Note: the PDK is modified. The flow below ran on IHP SG13G2 with a modified .lib file, in which the cells' delays, pin capacitances and power were randomly rescaled. The results are therefore not those of the original IHP SG13G2. The other PDK files (.lef, .gds, wire RC) are unchanged.

[src/rtl/pool_window_sequencer_if.sv]
// pool_window_sequencer_if
//   Groups the three buses that the window sequencer drives or consumes:
//   - input feature-map RAM read port (rd_en / rd_addr / rd_data)
//   - pooling-unit start/finish handshake (pool_start / pool_win / pool_finish / pool_pixel)
//   - output RAM write port (wr_en / wr_addr / wr_data)
//
//   Handshake semantics (pooling unit):
//     The sequencer raises pool_start with pool_win stable and holds both
//     until it has seen pool_finish=1. pool_pixel is valid while pool_finish=1.
//     The sequencer then drops pool_start and the pooling unit must drop
//     pool_finish before the next pool_start is raised. The read port has a
//     fixed 1-cycle latency: rd_data is valid the cycle after rd_en=1.
//
//   Modports: master = sequencer side, slave = RAM / pooling-unit side.
interface pool_window_sequencer_if #(
  parameter int DW  = 16,
  parameter int WIN = 5,
  parameter int AW  = 10
);
  logic                  rd_en;
  logic [AW-1:0]         rd_addr;
  logic [DW-1:0]         rd_data;
  logic                  pool_start;
  logic [WIN*WIN*DW-1:0] pool_win;
  logic                  pool_finish;
  logic [DW-1:0]         pool_pixel;
  logic                  wr_en;
  logic [AW-1:0]         wr_addr;
  logic [DW-1:0]         wr_data;

  modport master (
    output rd_en, rd_addr, pool_start, pool_win, wr_en, wr_addr, wr_data,
    input  rd_data, pool_finish, pool_pixel
  );

  modport slave (
    input  rd_en, rd_addr, pool_start, pool_win, wr_en, wr_addr, wr_data,
    output rd_data, pool_finish, pool_pixel
  );
endinterface

[src/rtl/pool_window_sequencer.sv]
// pool_window_sequencer
//   Walks a feature map held in a 1-cycle-latency RAM, assembles each
//   WIN x WIN window (pixels outside the image read as 0), hands it to the
//   pooling unit via the start/finish handshake and writes the pooled result
//   to the output RAM at orow*OUT_W+ocol.
//
//   Ports:
//     clk, rst_n  clock (rising edge), asynchronous active-low reset
//     go          start a full-image pass (accepted in IDLE only)
//     busy        high from go acceptance until the pass completes
//     done        1-cycle pulse after the last result has been written
//     err         sticky watchdog error (constant 0 unless POOL_TIMEOUT_EN)
//     state_dbg   current FSM state encoding
//     bus         pool_window_sequencer_if.master (RAM read, pool handshake, RAM write)
//
//   Optional feature macro: POOL_TIMEOUT_EN -- adds a TMO-cycle watchdog on
//   the ISSUE and RELEASE waits; on expiry the pass is abandoned and err set.
module pool_window_sequencer #(
  parameter int DW     = 16,
  parameter int IMG_W  = 28,
  parameter int IMG_H  = 28,
  parameter int WIN    = 5,
  parameter int STRIDE = 2,
  parameter int AW     = 10,
  parameter int TMO    = 255
) (
  input  logic                  clk,
  input  logic                  rst_n,
  input  logic                  go,
  output logic                  busy,
  output logic                  done,
  output logic                  err,
  output logic [2:0]            state_dbg,
  pool_window_sequencer_if.master bus
);
  localparam int OUT_W = (IMG_W - 2) / STRIDE + 1;
  localparam int OUT_H = (IMG_H - 2) / STRIDE + 1;
  localparam int NPIX  = WIN * WIN;
  localparam int CW    = $clog2(NPIX + 1);
  localparam int PW    = 16;  // pixel/window coordinate width

  typedef enum logic [2:0] {
    IDLE    = 3'd0,
    FETCH   = 3'd1,
    ISSUE   = 3'd2,
    CAPTURE = 3'd3,
    RELEASE = 3'd4,
    FINISH  = 3'd5
  } state_t;

  state_t          state, state_n;
  logic [CW-1:0]   fcnt;          // fetch step, 0..NPIX (NPIX = drain cycle)
  logic [PW-1:0]   wrow, wcol;    // pixel position inside the window
  logic [PW-1:0]   orow, ocol;    // output (window) coordinates
  logic            st_vld, st_inb;
  logic [CW-1:0]   st_idx;        // window slot that the returning read fills
  logic [DW-1:0]   win_q [NPIX];
  logic [DW-1:0]   pix_q;
  logic [PW-1:0]   prow, pcol;
  logic            inb, fetching, last_win, rd_go, tmo_hit;

  always_comb begin
    prow     = orow * PW'(STRIDE) + wrow;
    pcol     = ocol * PW'(STRIDE) + wcol;
    inb      = (prow < PW'(IMG_H)) && (pcol < PW'(IMG_W));
    fetching = (state == FETCH) && (fcnt < CW'(NPIX));
    rd_go    = fetching && inb;
    last_win = (orow == PW'(OUT_H - 1)) && (ocol == PW'(OUT_W - 1));
  end

`ifdef POOL_TIMEOUT_EN
  localparam int TW = $clog2(TMO + 1);
  logic [TW-1:0] tmo_cnt;
  logic          err_q;

  // Counts cycles spent waiting in the current ISSUE or RELEASE visit.
  assign tmo_hit = (tmo_cnt == TW'(TMO - 1)) &&
                   (((state == ISSUE) && !bus.pool_finish) ||
                    ((state == RELEASE) && bus.pool_finish));
  assign err = err_q;

  always_ff @(posedge clk or negedge rst_n) begin
    if (!rst_n) begin
      tmo_cnt <= '0;
      err_q   <= 1'b0;
    end else begin
      if (state_n != state)
        tmo_cnt <= '0;
      else if ((state == ISSUE) || (state == RELEASE))
        tmo_cnt <= tmo_cnt + 1'b1;
      if (tmo_hit)
        err_q <= 1'b1;
    end
  end
`else
  assign tmo_hit = 1'b0;
  assign err     = 1'b0;
`endif

  always_comb begin
    state_n = state;
    case (state)
      IDLE:    if (go && !bus.pool_finish) state_n = FETCH;
      FETCH:   if (fcnt == CW'(NPIX)) state_n = ISSUE;
      ISSUE:   if (bus.pool_finish) state_n = CAPTURE;
               else if (tmo_hit)    state_n = IDLE;
      CAPTURE: state_n = RELEASE;
      RELEASE: if (!bus.pool_finish) state_n = last_win ? FINISH : FETCH;
               else if (tmo_hit)     state_n = IDLE;
      FINISH:  state_n = IDLE;
      default: state_n = IDLE;
    endcase
  end

  always_comb begin
    busy           = (state == FETCH) || (state == ISSUE) ||
                     (state == CAPTURE) || (state == RELEASE);
    done           = (state == FINISH);
    state_dbg      = state;
    bus.pool_start = (state == ISSUE) || (state == CAPTURE);
    bus.rd_en      = rd_go;
    bus.rd_addr    = '0;
    if (rd_go)
      bus.rd_addr = AW'(prow * PW'(IMG_W) + pcol);
    bus.wr_en   = (state == CAPTURE);
    bus.wr_addr = '0;
    bus.wr_data = '0;
    if (state == CAPTURE) begin
      bus.wr_addr = AW'(orow * PW'(OUT_W) + ocol);
      bus.wr_data = pix_q;
    end
    for (int i = 0; i < NPIX; i++)
      bus.pool_win[i*DW +: DW] = win_q[i];
  end

  always_ff @(posedge clk or negedge rst_n) begin
    if (!rst_n) begin
      state  <= IDLE;
      fcnt   <= '0;
      wrow   <= '0;
      wcol   <= '0;
      orow   <= '0;
      ocol   <= '0;
      st_vld <= 1'b0;
      st_inb <= 1'b0;
      st_idx <= '0;
      pix_q  <= '0;
      for (int i = 0; i < NPIX; i++)
        win_q[i] <= '0;
    end else begin
      state <= state_n;

      // One-stage pipeline matching the RAM latency: the slot issued this
      // cycle is filled next cycle, with 0 for out-of-image pixels.
      st_vld <= fetching;
      st_inb <= inb;
      st_idx <= fcnt;
      if (st_vld)
        win_q[st_idx] <= st_inb ? bus.rd_data : '0;

      if (fetching) begin
        fcnt <= fcnt + 1'b1;
        if (wcol == PW'(WIN - 1)) begin
          wcol <= '0;
          wrow <= wrow + 1'b1;
        end else begin
          wcol <= wcol + 1'b1;
        end
      end else if (state != FETCH) begin
        fcnt <= '0;
        wrow <= '0;
        wcol <= '0;
      end

      if ((state == ISSUE) && bus.pool_finish)
        pix_q <= bus.pool_pixel;

      if ((state == IDLE) && (state_n == FETCH)) begin
        orow <= '0;
        ocol <= '0;
      end else if ((state == RELEASE) && (state_n == FETCH)) begin
        if (ocol == PW'(OUT_W - 1)) begin
          ocol <= '0;
          orow <= orow + 1'b1;
        end else begin
          ocol <= ocol + 1'b1;
        end
      end
    end
  end
endmodule

[src/flat_wrapper.sv]
// flat-port wrapper written by rule: the top's interface ports become plain ports
module pool_window_sequencer_flat 
#(
  parameter int DW     = 16,
  parameter int IMG_W  = 28,
  parameter int IMG_H  = 28,
  parameter int WIN    = 5,
  parameter int STRIDE = 2,
  parameter int AW     = 10,
  parameter int TMO    = 255
)
  (clk, rst_n, go, busy, done, err, state_dbg, bus_rd_en, bus_rd_addr, bus_pool_start, bus_pool_win, bus_wr_en, bus_wr_addr, bus_wr_data, bus_rd_data, bus_pool_finish, bus_pool_pixel);
  pool_window_sequencer_if #(.DW(DW), .WIN(WIN), .AW(AW)) bus_i ();
  input  logic clk;
  input  logic rst_n;
  input  logic go;
  output logic busy;
  output logic done;
  output logic err;
  output logic [2:0] state_dbg;
  output wire logic [$bits(bus_i.rd_en)-1:0] bus_rd_en;
  output wire logic [$bits(bus_i.rd_addr)-1:0] bus_rd_addr;
  output wire logic [$bits(bus_i.pool_start)-1:0] bus_pool_start;
  output wire logic [$bits(bus_i.pool_win)-1:0] bus_pool_win;
  output wire logic [$bits(bus_i.wr_en)-1:0] bus_wr_en;
  output wire logic [$bits(bus_i.wr_addr)-1:0] bus_wr_addr;
  output wire logic [$bits(bus_i.wr_data)-1:0] bus_wr_data;
  input wire logic [$bits(bus_i.rd_data)-1:0] bus_rd_data;
  input wire logic [$bits(bus_i.pool_finish)-1:0] bus_pool_finish;
  input wire logic [$bits(bus_i.pool_pixel)-1:0] bus_pool_pixel;
  assign bus_rd_en = bus_i.rd_en;
  assign bus_rd_addr = bus_i.rd_addr;
  assign bus_pool_start = bus_i.pool_start;
  assign bus_pool_win = bus_i.pool_win;
  assign bus_wr_en = bus_i.wr_en;
  assign bus_wr_addr = bus_i.wr_addr;
  assign bus_wr_data = bus_i.wr_data;
  assign bus_i.rd_data = bus_rd_data;
  assign bus_i.pool_finish = bus_pool_finish;
  assign bus_i.pool_pixel = bus_pool_pixel;
  pool_window_sequencer #(.DW(DW), .IMG_W(IMG_W), .IMG_H(IMG_H), .WIN(WIN), .STRIDE(STRIDE), .AW(AW), .TMO(TMO)) u_core (.clk(clk), .rst_n(rst_n), .go(go), .busy(busy), .done(done), .err(err), .state_dbg(state_dbg), .bus(bus_i));
endmodule
[config.mk]
export PLATFORM = ihp-sg13g2
export DESIGN_NAME = pool_window_sequencer_flat
export DESIGN_NICKNAME = d
export VERILOG_FILES = /design/src/rtl/pool_window_sequencer_if.sv /design/src/rtl/pool_window_sequencer.sv /design/src/flat_wrapper.sv
export SDC_FILE = /design/constraint.sdc
export NUM_CORES = 1
export LEC_CHECK = 0
export BUFFER_PORTS_ARGS = -buffer_cell sg13g2_buf_2
export CORE_MARGIN = 17
export CORE_UTILIZATION = 45
export DETAILED_ROUTE_END_ITERATION = 10
export GPL_TIMING_DRIVEN = 0
export LIB_FILES = /design/modified/sg13g2_stdcell_typ_1p20V_25C.lib
export PLACE_DENSITY = 0.71
export SETUP_SLACK_MARGIN = 0.1
export SYNTH_ARGS = -nofsm -noshare
export SYNTH_HDL_FRONTEND = slang
export SYNTH_SLANG_ARGS = --single-unit
[constraint.sdc]
create_clock -name clk -period 4.28 [get_ports clk]
set_input_delay 0.214 -clock clk [delete_from_list [all_inputs] [get_ports clk]]
set_output_delay 0.214 -clock clk [all_outputs]
set_load 0.05 [all_outputs]
[ihp-sg13g2_excerpts/config.mk]
# Excerpt of ihp-sg13g2/config.mk
# The design's config.mk overrides what is set with ?=.
export DONT_USE_CELLS += \
sg13g2_lgcp_1 \
sg13g2_sighold \
sg13g2_slgcp_1 \
sg13g2_dfrbp_2
export IO_PLACER_V ?= Metal2
export IO_PLACER_H ?= Metal3
export MIN_ROUTING_LAYER    ?= Metal2
export MAX_ROUTING_LAYER    ?= Metal5
[ihp-sg13g2_excerpts/tech.lef]
# Excerpt of ihp-sg13g2/lef/sg13g2_tech.lef
LAYER Metal2
  TYPE ROUTING ;
  DIRECTION VERTICAL ;
  PITCH 0.48 ;
  WIDTH 0.20 ;
END Metal2
LAYER Metal3
  TYPE ROUTING ;
  DIRECTION HORIZONTAL ;
  PITCH 0.42 ;
  WIDTH 0.20 ;
END Metal3
LAYER Metal4
  TYPE ROUTING ;
  DIRECTION VERTICAL ;
  PITCH 0.48 ;
  WIDTH 0.20 ;
END Metal4
LAYER Metal5
  TYPE ROUTING ;
  DIRECTION HORIZONTAL ;
  PITCH 0.42 ;
  WIDTH 0.20 ;
END Metal5
# Excerpt of ihp-sg13g2/lef/sg13g2_stdcell.lef
SITE CoreSite
  CLASS CORE ;
  SIZE 0.48 BY 3.78 ;
END CoreSite
[ihp-sg13g2_excerpts/setRC.tcl]
# Excerpt of ihp-sg13g2/setRC.tcl
# kohm/um and pF/um, for estimates until the routed wires are extracted.
set_layer_rc -layer Metal2 -resistance 2.53519E-03 -capacitance 1.69121E-04
set_layer_rc -layer Metal3 -resistance 1.54329E-03 -capacitance 1.82832E-04
set_layer_rc -layer Metal4 -resistance 6.31424E-04 -capacitance 1.66454E-04
set_layer_rc -layer Metal5 -resistance 6.84051E-04 -capacitance 8.57431E-05
set_wire_rc -signal -resistance 2.07259E-03 -capacitance 1.73072E-04
set_wire_rc -clock -resistance 2.48603E-03 -capacitance 1.44812E-04
[ihp-sg13g2_excerpts/modified/cells.lib]
/* modified .lib: these are not the original PDK's values */
/* Excerpt of the modified library that the flow read. It holds, for a selection of cell families,
   the type with the most total area after synthesis (run 1). It also covers part of the worst setup
   path after layout (run 1). Delay tables are given for some arcs of that path, cut to the rows and
   columns near its slews and loads. Of an arc's conditions, only those that set its delay on the
   path are kept. The other tables are samples, cut to their first index points. Everything else is
   left out. */
/* /design/modified/sg13g2_stdcell_typ_1p20V_25C.lib (modified) */
library (sg13g2_stdcell_typ_1p20V_25C) {
  delay_model : table_lookup;
  capacitive_load_unit (1,pf);
  leakage_power_unit : "1pW";
  time_unit : "1ns";
  voltage_unit : "1V";
  input_threshold_pct_fall : 50;
  input_threshold_pct_rise : 50;
  nom_voltage : 1.2;
  output_threshold_pct_fall : 50;
  output_threshold_pct_rise : 50;
  slew_lower_threshold_pct_fall : 20;
  slew_lower_threshold_pct_rise : 20;
  slew_upper_threshold_pct_fall : 80;
  slew_upper_threshold_pct_rise : 80;
  power_lut_template (POWER_7x7ds1) {
    variable_1 : input_transition_time;
    variable_2 : total_output_net_capacitance;
  }
  lu_table_template (TIMING_DELAY_7x7ds1) {
    variable_1 : input_net_transition;
    variable_2 : total_output_net_capacitance;
  }
  power_lut_template (passive_POWER_7x1ds1) {
    variable_1 : input_transition_time;
  }
  cell (sg13g2_a21oi_1) {
    area : 9.072;
    cell_leakage_power : 103.029;
    pin (Y) {
      direction : "output";
      function : "!((A1*A2)+B1)";
      max_capacitance : 0.3;
      timing () {
        related_pin : "A1";
        timing_sense : negative_unate;
        timing_type : combinational;
        cell_rise (TIMING_DELAY_7x7ds1) {
          index_1 ("0.0186, 0.0966");
          index_2 ("0.001, 0.0234");
          values ( \
            "0.0492557, 0.187638", \
            "0.0762802, 0.22172" \
          );
        }
      }
    }
    pin (A1) {
      direction : "input";
      capacitance : 0.00289336;
    }
    pin (A2) {
      direction : "input";
      capacitance : 0.00292751;
    }
    pin (B1) {
      direction : "input";
      capacitance : 0.00276316;
    }
  }
  cell (sg13g2_and2_1) {
    area : 9.072;
    cell_leakage_power : 81.1899;
    pin (X) {
      direction : "output";
      function : "(A*B)";
      max_capacitance : 0.3;
      timing () {
        related_pin : "B";
        timing_sense : positive_unate;
        timing_type : combinational;
        cell_rise (TIMING_DELAY_7x7ds1) {
          index_1 ("0.0186, 0.0966, 0.174");
          index_2 ("0.001, 0.0234");
          values ( \
            "0.0779508, 0.153678", \
            "0.11196, 0.188555", \
            "0.135146, 0.213059" \
          );
        }
      }
    }
    pin (A) {
      direction : "input";
      capacitance : 0.00239001;
    }
    pin (B) {
      direction : "input";
      capacitance : 0.00238395;
    }
  }
  cell (sg13g2_buf_1) {
    area : 7.2576;
    cell_leakage_power : 102.595;
    pin (X) {
      direction : "output";
      function : "A";
      max_capacitance : 0.3;
    }
    pin (A) {
      direction : "input";
      capacitance : 0.00258026;
    }
  }
  cell (sg13g2_buf_8) {
    area : 23.5872;
    pin (X) {
      direction : "output";
      function : "A";
      max_capacitance : 2.4;
      timing () {
        related_pin : "A";
        timing_sense : positive_unate;
        timing_type : combinational;
        cell_rise (TIMING_DELAY_7x7ds1) {
          index_1 ("0.0966, 0.174, 0.3294");
          index_2 ("0.001, 0.1872, 0.312");
          values ( \
            "0.173305, 0.310236, 0.391114", \
            "0.218811, 0.359374, 0.440078", \
            "0.284611, 0.433431, 0.513482" \
          );
        }
      }
    }
    pin (A) {
      direction : "input";
      capacitance : 0.00976499;
    }
  }
  cell (sg13g2_dfrbpq_1) {
    area : 48.9888;
    cell_leakage_power : 367.572;
    pin (Q) {
      direction : "output";
      function : "IQ";
      max_capacitance : 0.3;
      timing () {
        related_pin : "CLK";
        timing_sense : non_unate;
        timing_type : rising_edge;
        cell_rise (TIMING_DELAY_7x7ds1) {
          index_1 ("0.0186, 0.0966, 0.174");
          index_2 ("0.001, 0.0234");
          values ( \
            "0.304808, 0.432034", \
            "0.378072, 0.506419", \
            "0.428126, 0.556237" \
          );
        }
      }
    }
    pin (CLK) {
      direction : "input";
      capacitance : 0.00357289;
      internal_power () {
        rise_power (passive_POWER_7x1ds1) {
          index_1 ("0.0186, 0.0966");
          values ( \
            "0.0140294, 0.0135388" \
          );
        }
      }
    }
    pin (D) {
      direction : "input";
      capacitance : 0.00183131;
    }
    pin (RESET_B) {
      direction : "input";
      capacitance : 0.00656179;
    }
    ff (IQ,IQN) {
      clear : "RESET_B'";
      clocked_on : "CLK";
      next_state : "D";
    }
  }
  cell (sg13g2_inv_1) {
    area : 5.4432;
    cell_leakage_power : 42.2121;
    pin (Y) {
      direction : "output";
      function : "!(A)";
      max_capacitance : 0.3;
      timing () {
        related_pin : "A";
        timing_sense : negative_unate;
        timing_type : combinational;
        cell_rise (TIMING_DELAY_7x7ds1) {
          index_1 ("0.0186, 0.0966, 0.174");
          index_2 ("0.001, 0.0234, 0.039");
          values ( \
            "0.0415407, 0.171492, 0.258837", \
            "0.0804635, 0.257306, 0.348131", \
            "0.0999078, 0.325281, 0.426699" \
          );
        }
      }
    }
    pin (A) {
      direction : "input";
      capacitance : 0.00372769;
    }
  }
  cell (sg13g2_mux2_1) {
    area : 18.144;
    cell_leakage_power : 197.071;
    pin (X) {
      direction : "output";
      function : "(!S*A0)+(S*A1)";
      max_capacitance : 0.3;
      timing () {
        related_pin : "A0";
        timing_sense : positive_unate;
        timing_type : combinational;
        cell_rise (TIMING_DELAY_7x7ds1) {
          index_1 ("0.0186, 0.0966");
          index_2 ("0.001, 0.0234, 0.039");
          values ( \
            "0.146971, 0.278346, 0.360924", \
            "0.213037, 0.345031, 0.427788" \
          );
        }
      }
      internal_power () {
        related_pin : "S";
        rise_power (POWER_7x7ds1) {
          index_1 ("0.0186, 0.0966");
          index_2 ("0.001, 0.0234");
          values ( \
            "0.00916754, 0.00955194", \
            "0.00907528, 0.0094402" \
          );
        }
      }
    }
    pin (A0) {
      direction : "input";
      capacitance : 0.00367033;
    }
    pin (A1) {
      direction : "input";
      capacitance : 0.00380769;
    }
    pin (S) {
      direction : "input";
      capacitance : 0.00666641;
    }
  }
  cell (sg13g2_nand2_1) {
    area : 7.2576;
    cell_leakage_power : 51.1847;
    pin (Y) {
      direction : "output";
      function : "!(A*B)";
      max_capacitance : 0.3;
    }
    pin (A) {
      direction : "input";
      capacitance : 0.00357855;
    }
    pin (B) {
      direction : "input";
      capacitance : 0.00369287;
    }
  }
  cell (sg13g2_nand4_1) {
    area : 10.8864;
    pin (Y) {
      direction : "output";
      function : "!(A*B*C*D)";
      max_capacitance : 0.3;
      timing () {
        related_pin : "A";
        timing_sense : negative_unate;
        timing_type : combinational;
        cell_fall (TIMING_DELAY_7x7ds1) {
          index_1 ("0.174, 0.3294, 0.6408");
          index_2 ("0.001, 0.0234, 0.039");
          values ( \
            "0.187134, 0.557051, 0.784729", \
            "0.23564, 0.667596, 0.906601", \
            "0.306706, 0.843393, 1.11829" \
          );
        }
      }
    }
    pin (A) {
      direction : "input";
      capacitance : 0.00356008;
    }
    pin (B) {
      direction : "input";
      capacitance : 0.00373282;
    }
    pin (C) {
      direction : "input";
      capacitance : 0.00375605;
    }
    pin (D) {
      direction : "input";
      capacitance : 0.00371918;
    }
  }
  cell (sg13g2_nor2_1) {
    area : 7.2576;
    cell_leakage_power : 90.3866;
    pin (Y) {
      direction : "output";
      function : "!(A+B)";
      max_capacitance : 0.3;
    }
    pin (A) {
      direction : "input";
      capacitance : 0.00310149;
    }
    pin (B) {
      direction : "input";
      capacitance : 0.00297744;
    }
  }
  cell (sg13g2_nor4_1) {
    area : 10.8864;
    pin (Y) {
      direction : "output";
      function : "!(A+B+C+D)";
      max_capacitance : 0.3;
      timing () {
        related_pin : "D";
        timing_sense : negative_unate;
        timing_type : combinational;
        cell_fall (TIMING_DELAY_7x7ds1) {
          index_1 ("0.3294, 0.6408");
          index_2 ("0.001, 0.0234");
          values ( \
            "0.138851, 0.359803", \
            "0.173769, 0.490107" \
          );
        }
      }
    }
    pin (A) {
      direction : "input";
      capacitance : 0.00304648;
    }
    pin (B) {
      direction : "input";
      capacitance : 0.00306306;
    }
    pin (C) {
      direction : "input";
      capacitance : 0.00303178;
    }
    pin (D) {
      direction : "input";
      capacitance : 0.00288924;
    }
  }
  cell (sg13g2_o21ai_1) {
    area : 9.072;
    cell_leakage_power : 83.5824;
    pin (Y) {
      direction : "output";
      function : "!((A1+A2)*B1)";
      max_capacitance : 0.3;
      timing () {
        related_pin : "A1";
        timing_sense : negative_unate;
        timing_type : combinational;
        cell_rise (TIMING_DELAY_7x7ds1) {
          index_1 ("0.0186, 0.0966");
          index_2 ("0.001, 0.0234, 0.039");
          values ( \
            "0.12633, 0.422655, 0.62556", \
            "0.180208, 0.4839, 0.68734" \
          );
        }
      }
      internal_power () {
        related_pin : "B1";
        rise_power (POWER_7x7ds1) {
          index_1 ("0.0186, 0.0966, 0.174");
          index_2 ("0.001, 0.0234");
          values ( \
            "0.00191602, 0.00249704", \
            "0.0017425, 0.00223001", \
            "0.00191025, 0.00206635" \
          );
        }
      }
    }
    pin (A1) {
      direction : "input";
      capacitance : 0.00387728;
    }
    pin (A2) {
      direction : "input";
      capacitance : 0.00384169;
    }
    pin (B1) {
      direction : "input";
      capacitance : 0.00369107;
    }
  }
  cell (sg13g2_or2_1) {
    area : 9.072;
    cell_leakage_power : 72.3838;
    pin (X) {
      direction : "output";
      function : "(A+B)";
      max_capacitance : 0.3;
    }
    pin (A) {
      direction : "input";
      capacitance : 0.00274031;
    }
    pin (B) {
      direction : "input";
      capacitance : 0.0025498;
    }
  }
  cell (sg13g2_or3_1) {
    area : 12.7008;
    pin (X) {
      direction : "output";
      function : "(A+B+C)";
      max_capacitance : 0.3;
      timing () {
        related_pin : "C";
        timing_sense : positive_unate;
        timing_type : combinational;
        cell_rise (TIMING_DELAY_7x7ds1) {
          index_1 ("0.174, 0.3294");
          index_2 ("0.001, 0.0234, 0.039");
          values ( \
            "0.1512, 0.240549, 0.297763", \
            "0.1932, 0.287138, 0.343545" \
          );
        }
      }
    }
    pin (A) {
      direction : "input";
      capacitance : 0.0028796;
    }
    pin (B) {
      direction : "input";
      capacitance : 0.00280567;
    }
    pin (C) {
      direction : "input";
      capacitance : 0.00266742;
    }
  }
  cell (sg13g2_tielo) {
    area : 7.2576;
    cell_leakage_power : 53.7986;
    pin (L_LO) {
      direction : "output";
      function : "0";
    }
  }
  cell (sg13g2_xnor2_1) {
    area : 14.5152;
    cell_leakage_power : 198.662;
    pin (Y) {
      direction : "output";
      function : "!(A^B)";
      max_capacitance : 0.3;
    }
    pin (A) {
      direction : "input";
      capacitance : 0.00579044;
    }
    pin (B) {
      direction : "input";
      capacitance : 0.00524096;
    }
  }
  cell (sg13g2_xor2_1) {
    area : 14.5152;
    pin (X) {
      direction : "output";
      function : "(A^B)";
      max_capacitance : 0.3;
      timing () {
        related_pin : "B";
        timing_sense : positive_unate;
        timing_type : combinational;
        when : "!A";
        cell_rise (TIMING_DELAY_7x7ds1) {
          index_1 ("0.0186, 0.0966");
          index_2 ("0.001, 0.0234");
          values ( \
            "0.151215, 0.410761", \
            "0.214476, 0.478409" \
          );
        }
      }
    }
    pin (A) {
      direction : "input";
      capacitance : 0.00591763;
    }
    pin (B) {
      direction : "input";
      capacitance : 0.00528968;
    }
  }
}
# results with the modified .lib
* Use of the excerpt's cells after synthesis (run 1)
** Cells by type
- dfrbpq_1 :: number 495, total area 24249.5 sq um
- mux2_1 :: number 298, total area 5406.9 sq um
- o21ai_1 :: number 181, total area 1642.0 sq um
- nand2_1 :: number 221, total area 1603.9 sq um
- xnor2_1 :: number 103, total area 1495.1 sq um
- buf_1 :: number 193, total area 1400.7 sq um
- nor2_1 :: number 155, total area 1124.9 sq um
- xor2_1 :: number 47, total area 682.2 sq um
- a21oi_1 :: number 61, total area 553.4 sq um
- and2_1 :: number 57, total area 517.1 sq um
- nor4_1 :: number 25, total area 272.2 sq um
- nand4_1 :: number 24, total area 261.3 sq um
- or2_1 :: number 26, total area 235.9 sq um
- inv_1 :: number 36, total area 196.0 sq um
- buf_8 :: number 5, total area 117.9 sq um
- or3_1 :: number 5, total area 63.5 sq um
- tielo :: number 1, total area 7.3 sq um
- other types (20) :: number 288, total area 3270.6 sq um
- all cells :: number 2221, total area 43100.3 sq um

* Slew, load and delay along the final worst setup path (run 1)
With extracted wires. A load is pins plus wire; the timer also models wire resistance, so a delay can differ from the table's value at that load.
** Start of the path
- Path type :: reg-to-output
- Launch clock arrival :: 0.6977 ns
** Arcs
- dfrbpq_1 :: timing arc CLK -> Q, edges rise -> rise, input wire delay 0.0000 ns, input slew 0.0494 ns, output load 0.0044 pF, cell delay 0.3532 ns, output arrival 1.0509 ns
- buf_2 :: timing arc A -> X, edges rise -> rise, input wire delay 0.0000 ns, input slew 0.0573 ns, output load 0.0456 pF, cell delay 0.2644 ns, output arrival 1.3153 ns
- buf_8 :: timing arc A -> X, edges rise -> rise, input wire delay 0.0006 ns, input slew 0.1880 ns, output load 0.0520 pF, cell delay 0.2629 ns, output arrival 1.5789 ns
- xor2_1 :: timing arc B -> X, edges rise -> rise, input wire delay 0.0021 ns, input slew 0.0820 ns, output load 0.0136 pF, cell delay 0.3506 ns, output arrival 1.9316 ns
- or3_1 :: timing arc C -> X, edges rise -> rise, input wire delay 0.0001 ns, input slew 0.2960 ns, output load 0.0116 pF, cell delay 0.2282 ns, output arrival 2.1598 ns
- and2_1 :: timing arc B -> X, edges rise -> rise, input wire delay 0.0001 ns, input slew 0.0815 ns, output load 0.0032 pF, cell delay 0.1130 ns, output arrival 2.2729 ns
- buf_1 :: timing arc A -> X, edges rise -> rise, input wire delay 0.0000 ns, input slew 0.0402 ns, output load 0.0436 pF, cell delay 0.3346 ns, output arrival 2.6076 ns
- nor4_1 :: timing arc D -> Y, edges rise -> fall, input wire delay 0.0001 ns, input slew 0.3372 ns, output load 0.0113 pF, cell delay 0.2424 ns, output arrival 2.8500 ns
- nor4_1 :: timing arc D -> Y, edges fall -> rise, input wire delay 0.0003 ns, input slew 0.1745 ns, output load 0.0055 pF, cell delay 0.2898 ns, output arrival 3.1401 ns
- nand4_1 :: timing arc A -> Y, edges rise -> fall, input wire delay 0.0001 ns, input slew 0.2903 ns, output load 0.0037 pF, cell delay 0.2734 ns, output arrival 3.4136 ns
- or4_1 :: timing arc D -> X, edges fall -> fall, input wire delay 0.0000 ns, input slew 0.2210 ns, output load 0.0081 pF, cell delay 0.3014 ns, output arrival 3.7150 ns
- nor4_2 :: timing arc D -> Y, edges fall -> rise, input wire delay 0.0001 ns, input slew 0.0773 ns, output load 0.0068 pF, cell delay 0.1972 ns, output arrival 3.9124 ns
- nand3b_1 :: timing arc C -> Y, edges rise -> fall, input wire delay 0.0001 ns, input slew 0.2518 ns, output load 0.0085 pF, cell delay 0.3088 ns, output arrival 4.2212 ns
- or4_1 :: timing arc D -> X, edges fall -> fall, input wire delay 0.0001 ns, input slew 0.2034 ns, output load 0.0167 pF, cell delay 0.3396 ns, output arrival 4.5609 ns
- buf_8 :: timing arc A -> X, edges fall -> fall, input wire delay 0.0003 ns, input slew 0.1164 ns, output load 0.0476 pF, cell delay 0.2274 ns, output arrival 4.7885 ns
- buf_16 :: timing arc A -> X, edges fall -> fall, input wire delay 0.0028 ns, input slew 0.0654 ns, output load 0.0615 pF, cell delay 0.1774 ns, output arrival 4.9688 ns
- nor2_2 :: timing arc A -> Y, edges fall -> rise, input wire delay 0.0027 ns, input slew 0.0522 ns, output load 0.0163 pF, cell delay 0.1650 ns, output arrival 5.1364 ns
- buf_8 :: timing arc A -> X, edges rise -> rise, input wire delay 0.0003 ns, input slew 0.1868 ns, output load 0.0525 pF, cell delay 0.2630 ns, output arrival 5.3997 ns
** End of the path
- Data arrival time :: 5.4006 ns
- Required time :: 4.0660 ns
- Slack :: -1.3346 ns

# results with the modified .lib
==> flow_metrics.tcl, run 1 <==
set metrics [dict create \
    path_clk_slew_ns 0.05 \
    fmax_mhz 178 \
    hold_violations 0 \
    max-cap-violations 0 \
    cts-buffers-inserted 79 \
    hold_path_depth 5 \
    fin_ws_ns -1.33 \
    die_w_um 343 \
    setup_viol 16 \
    ir_drop_v 0.00905 \
    dr.pass1.iters 5 \
    drv_slew 0 \
    synth_comb_area_leader "simple AND/OR/NAND/NOR gates" \
    finalCritPeriodShare_pct 131 \
    fin_skew_ns 0.0348 \
    violations "max-fanout violations, negative setup slack" \
    area_growth_pct 26.9 \
    finalCriticalPeriod_ns 5.61 \
    final_antenna_net_count 0 \
    min_to "u_core.state_dbg[0]" \
    tightest_slew_ns 0.704 \
    start_util_pct 45.5 \
    cts_sinks 495 \
    finalPower_w 0.0249 \
    totalWireLength_um 113000 \
    rows 81 \
    synth_compound_area_share_pct 6.95 \
    cts_tree "done" \
    postSynthCellCount 2221 \
    htree_levels 4 \
    grt_first_pass_wirelength_um 162000 \
    rsz0062_at_grt "true" \
    synth.distinct_cells 37 \
    hpwl_um 88000 \
    cp.required_ns 4.07 \
    gp_routability_congestion 0.528 \
    crit_fanout 8 \
    reg2reg_depth 16 \
    r2r_start "u_core.orow[0]" \
    cp-end-kind "output pin" \
    yosys.area_share.xor_xnor_pct 5.05 \
    place_ws_ns -2.11 \
    clk_latency_ns 0.73 \
    n_antenna_cell 0 \
    routedWlPerCell_um 36.4 \
    remaining_drc_errors 0 \
    fill_cells 4758 \
    rrSetupSlack_ns 0 \
    relSlewSlack_pct 71.9 \
    grt_pass1_vias 19700 \
    cp-start-kind "flop" \
    dieArea_um2 118000 \
    min_path_type "in -> reg" \
    clockRootBuffer "buf_16" \
    grt_max_degree 17 \
    drt-vias-per-instance 6.38 \
    hold_ws_ns 0.268 \
    synthMuxAreaShare_pct 12.5 \
    drt_iter0_drc 1299 \
    ys_seq_area_share_pct 56.3 \
    worstHoldStart "go" \
    synth_area_per_cell_um2 19.4 \
    io_pins 481 \
    drive_gt1_share_pct 24.4 \
    leakage_nw 2660 \
    arrival_ns 5.40 \
    stdcell_count 3106 \
    powerDensity_nw_per_um2 455 \
    globalRouteTotalUtil_pct 12.0 \
    antenna_found_initial 0 \
    regToRegEndpoint "u_core.ocol[15]" \
    ys.flop_type "dfrbpq_1" \
    num_vias 19800 \
    grt.overflow.total 0 \
    yosys_warnings 1 \
    finalNetCount 3141 \
    yosys.area_share.simple_pct 13.6 \
    place.port_buffers 478 \
    path_class "reg -> out" \
    dp_cells 2901 \
    die_h_um 343 \
    status "finished with violations" \
    netlist_area_um2 43100 \
    coreArea_um2 94600 \
    tapcell.inserted 0 \
    synth_nets 2257 \
    ys_seq_elements 495 \
    clockBufferDepth 3 \
    drv_fanout 1 \
]
worst max-delay path by stage:
stage | depth (start not counted) | endpoint | from
floorplan | 15 | bus_rd_addr[0] | u_core.orow[0]
global placement | 1 | u_core.bus.pool_win[196] | rst_n
detailed placement | 18 | bus_rd_addr[3] | u_core.wrow[2]
CTS | 19 | bus_rd_addr[3] | u_core.wrow[2]
global route | 17 | bus_rd_addr[3] | u_core.wrow[3]
finish | 17 | bus_rd_addr[3] | u_core.wcol[3]
kinds of logic (layout without fill, tap and decap cells):
family	after synthesis	in the layout
compound gates	305	305
buf+inv	291	1176
xor+xnor	150	150
other cells	1	1
mux	298	298
flops	495	495
simple gates	681	681
state kept, by name (all words and copies together) (netlist names):
name,count
u_core.bus.pool_win,400
u_core.fcnt,5
u_core.ocol,16
u_core.orow,16
u_core.pix_q,16
u_core.st_idx,5
u_core.st_inb,1
u_core.st_vld,1
u_core.state_dbg,3
u_core.wcol,16
u_core.wrow,16
final cells by class:
| type | instances | area (um2) | area share [%] |
|---|---|---|---|
| Tie cell | 1 | 7.26 | 0.0133 |
| Multi-Input combinational cell | 1434 | 16600 | 30.4 |
| Clock inverter | 1 | 5.44 | 0.00995 |
| Inverter | 39 | 247 | 0.451 |
| Buffer | 248 | 2300 | 4.21 |
| Sequential cell | 495 | 24300 | 44.4 |
| Clock buffer | 81 | 3670 | 6.72 |
| Timing Repair Buffer | 807 | 7560 | 13.8 |
where the power goes:
group          internal, W  switching [W]
Sequential          0.0102       0.000581
Combinational      0.00329        0.00445
Clock              0.00477        0.00162
Total               0.0182        0.00666
per-layer routing:
metal	track usage, %	vias to the layer above	routed length [um]
Metal5	0	-	60
Metal4	0.385	7	4430
Metal3	19.3	660	50600
Metal2	29.3	9496	57800
Metal1	-	9653	-
critical path, cell delays in order, from the launching register on:
cell	delay (ns)
dfrbpq_1	0.35
buf_2	0.26
buf_8	0.26
xor2_1	0.35
or3_1	0.23
and2_1	0.11
buf_1	0.33
nor4_1	0.24
nor4_1	0.29
nand4_1	0.27
or4_1	0.30
nor4_2	0.20
nand3b_1	0.31
or4_1	0.34
buf_8	0.23
buf_16	0.18
nor2_2	0.16
buf_8	0.26
repair_timing:
action / 4_1_cts / 5_1_grt
gates resized for setup: 119 / 64
setup endpoints to repair: 45 / 105
pin swaps: 53 / 60
hold buffers: 17 / 0
setup buffers: 65 / 54
hold endpoints to repair: 17 / 0
stage by stage:
| step | TNS [ns] | utilization [%] | cell area, um2 |
|---|---|---|---|
| finish | -17.19 | 57.8 | 54700 |
| global route | -26.22 | 57.8 | 54700 |
| CTS | -17.75 | 57.1 | 54100 |
| detailed placement | -29.87 | 51.7 | 48900 |
| global placement | -5399.40 | 50.2 | 47500 |
| floorplan | -0.497 | - | 43100 |
cell usage in the layout (no fill, tap or decap), drive strengths merged:
cell type       n
nand2         225
xor2           47
dfrbpq        495
tielo           1
a21oi          61
nor2          167
dlygate4sd3    17
nand3          45
inv            40
or2            26
nand4          24
a21o           22
or4             7
buf          1119
nand2b         18
nor4           31
xnor2         103
and3            7
nand3b          3
and4           10
and2           57
nor2b          20
or3             5
mux2          298
a22oi          20
nor3           36
a221oi         21
o21ai         181
cells in the mapped netlist (36+ instances only):
cell type  number  area (um2)
and2_1         57         517
o21ai_1       181        1640
buf_1         193        1400
inv_1          36         196
nand3_1        45         408
nand2_1       221        1600
a21oi_1        61         553
xnor2_1       103        1500
xor2_1         47         682
nor2_1        155        1120
dfrbpq_1      495       24200
mux2_1        298        5410
No activity file was read; power rests on OpenSTA's default activity.
==> run 2: changes to the inputs <==
Settings changed: TNS_END_PERCENT set to 5.
# results with the modified .lib
==> run 2 against run 1 <==
Clock skew is 0.011 ns lower. Via count hardly changed. Largest cell class unchanged. Sequential share of layout area is 0.61 points higher. Final area is 1.3% lower. Final cell count is 1.5% lower. Register-to-register slack worse by 0.55 ns. The flow still finishes with violations (max-fanout violations, negative setup slack). Critical endpoint is now bus_rd_addr[0]. Clock power hardly changed. Setup slack better by 0.12 ns. Non-clock buffer count is 48 lower. Die area stayed put.
==> flow_metrics.tcl, run 2 (synthesis gave the netlist of run 1 again) <==
set metrics [dict create \
    coreArea_um2 94600 \
    hold_path_depth 3 \
    place.port_buffers 478 \
    io_pins 481 \
    violations "max-fanout violations, negative setup slack" \
    path_clk_slew_ns 0.05 \
    reg2reg_depth 15 \
    multi_input_area_um2 16600 \
    crit_chain "buf_1 > buf_1 > xor2_1 > nand3_1 > nand3_1 > nand3_1 > nor4_2 > nand4_1 > or4_1 > nor4_2 > nand3b_1 > or4_1 > buf_8 > buf_1 > nor2_2 > buf_8" \
    cts_tree "done" \
    final_cell_mix "buf_2 (534), dfrbpq_1 (489), buf_1 (400)" \
    final_common_cell "buf_2" \
    max-cap-violations 0 \
    totalWireLength_um 112000 \
    die_h_um 343 \
    powerDensity_nw_per_um2 459 \
    place_ws_ns -2.00 \
    arrival_ns 5.28 \
    cts_sinks 495 \
    cp-end-kind "output pin" \
    rows 81 \
    finalNetCount 3093 \
    clockBufferDepth 3 \
    finalCriticalPeriod_ns 5.49 \
    final_area_um2 53900 \
    place_area_um2 48900 \
    start_util_pct 45.5 \
    setup_viol 22 \
    area_growth_pct 25.2 \
    cp.required_ns 4.07 \
    fmax_mhz 182 \
    grt.overflow.total 0 \
    routedWlPerCell_um 36.5 \
    pwr-share-comb_pct 30.7 \
    cp-start-kind "flop" \
    finalCritPeriodShare_pct 128 \
    tightest_slew_ns 0.756 \
    gp_routability_congestion 0.529 \
    drt-vias-per-instance 6.47 \
    drt_iter0_drc 1184 \
    fill_cells 4848 \
    path_class "reg -> out" \
    status "finished with violations" \
    dieArea_um2 118000 \
    dr.pass1.iters 5 \
    hpwl_um 87700 \
    drive_gt1_share_pct 24.2 \
    fin_ws_ns -1.21 \
    seqCellArea_um2 24300 \
    cts-buffers-inserted 79 \
    min_path_type "in -> reg" \
    switchingPower_w 0.00661 \
    drv_fanout 1 \
    htree_levels 4 \
    largest_reg_flops 400 \
    crit_fanout 8 \
    switching_share_pct 26.7 \
    antenna_found_initial 0 \
    grt_first_pass_wirelength_um 160000 \
    hold_violations 0 \
    clk_latency_ns 0.72 \
    globalRouteTotalUtil_pct 11.9 \
    p_int_w 0.0181 \
    grt_pass1_vias 19600 \
    remaining_drc_errors 0 \
    slowest_stage "xor2_1" \
    cpPeakStageDelay_ns 0.46 \
    final_antenna_net_count 0 \
    grt_max_degree 17 \
    die_w_um 343 \
    ir_drop_v 0.00873 \
    leakage_nw 2680 \
    sequentialPowerShare_pct 43.6 \
    p_clk_share_pct 25.8 \
    clockRootBuffer "buf_16" \
    rsz0062_at_grt "true" \
    relSlewSlack_pct 69.9 \
    n_antenna_cell 0 \
    fin_skew_ns 0.0239 \
    drv_slew 0 \
    num_vias 19800 \
    tapcell.inserted 0 \
]
[run 2: cell types whose count changed in the layout (fill, tap and decap cells not counted), moves of 4 or more]
cell | previous run | this run
buf_1 | 438 | 400
buf_8 | 43 | 27
buf_2 | 528 | 534
buf_4 | 23 | 27
nor2_1 | 141 | 145
nor2_2 | 26 | 22
[run 2: final timing paths]
check	start	endpoint	slack, ns
min	bus_pool_finish	u_core.state_dbg[0]	0.08
min in group asynchronous	rst_n	u_core.bus.pool_win[252]	1.20
max	u_core.wrow[9]	bus_rd_addr[0]	-1.21
max in group asynchronous	rst_n	u_core.ocol[12]	0.57
min reg2reg	u_core.fcnt[0]	u_core.st_idx[0]	0.43
max reg2reg	u_core.ocol[10]	u_core.orow[15]	-0.55
[run 2: what timing repair did]
item                                    CTS  global route
endpoints found under the hold margin    16             0
setup buffers                            34            29
gates resized for setup                  90            51
endpoints found under the setup margin   56            86
hold buffers                             16             0
pin swaps                                41            42
[run 2: area by class of cell]
type,instances,share of cell area (%)
multi-input cells,1434,30.8
repair buffers,757,12.9
tie cells,1,0.0135
inverters,39,0.417
flip-flops and latches,495,45.0
plain buffers,250,4.13
clock buffers,81,6.81
clock inverters,1,0.0101
[run 2: critical path: cells and delay by family (launching register included)]
family                    cells  cell delay, ns
xor gates and xnor gates      1            0.46
buffers and inverters         5            1.17
and+or+nand+nor              10            2.57
DFF                           1            0.36
[run 2: power groups by stage]
stage | sequential [W] | clock, W | combinational [W]
after floorplan | 0.0126 | 0 | 0.00279
after global placement | 0.0112 | 0 | 0.00682
after detailed placement | 0.0109 | 0 | 0.00710
after CTS | 0.0108 | 0.00639 | 0.00745
after global routing | 0.0108 | 0.00656 | 0.00795
final | 0.0108 | 0.00638 | 0.00758
[run 2: per-stage QoR]
step	instances	setup TNS [ns]	hold slack [ns]	util, %	power [W]
6_report	3058	-17.56	0.0784	57.0	0.0247
4_1_cts	3034	-21.73	0.00814	56.6	0.0246
2_1_floorplan	2221	-0.511	0.392	-	0.0153
3_5_place_dp	2903	-30.21	0.409	51.7	0.0180
3_3_place_gp	2699	-5432.94	0.407	50.1	0.0180
5_1_grt	3058	-29.38	0.0444	57.0	0.0254
[run 2: metal layers]
metal,GRT usage [%],up-vias,wire length [um]
Metal1,-,9547,-
Metal2,29.1,9560,56700
Metal3,19.1,676,50500
Metal4,0.189,14,4440
Metal5,0,-,71
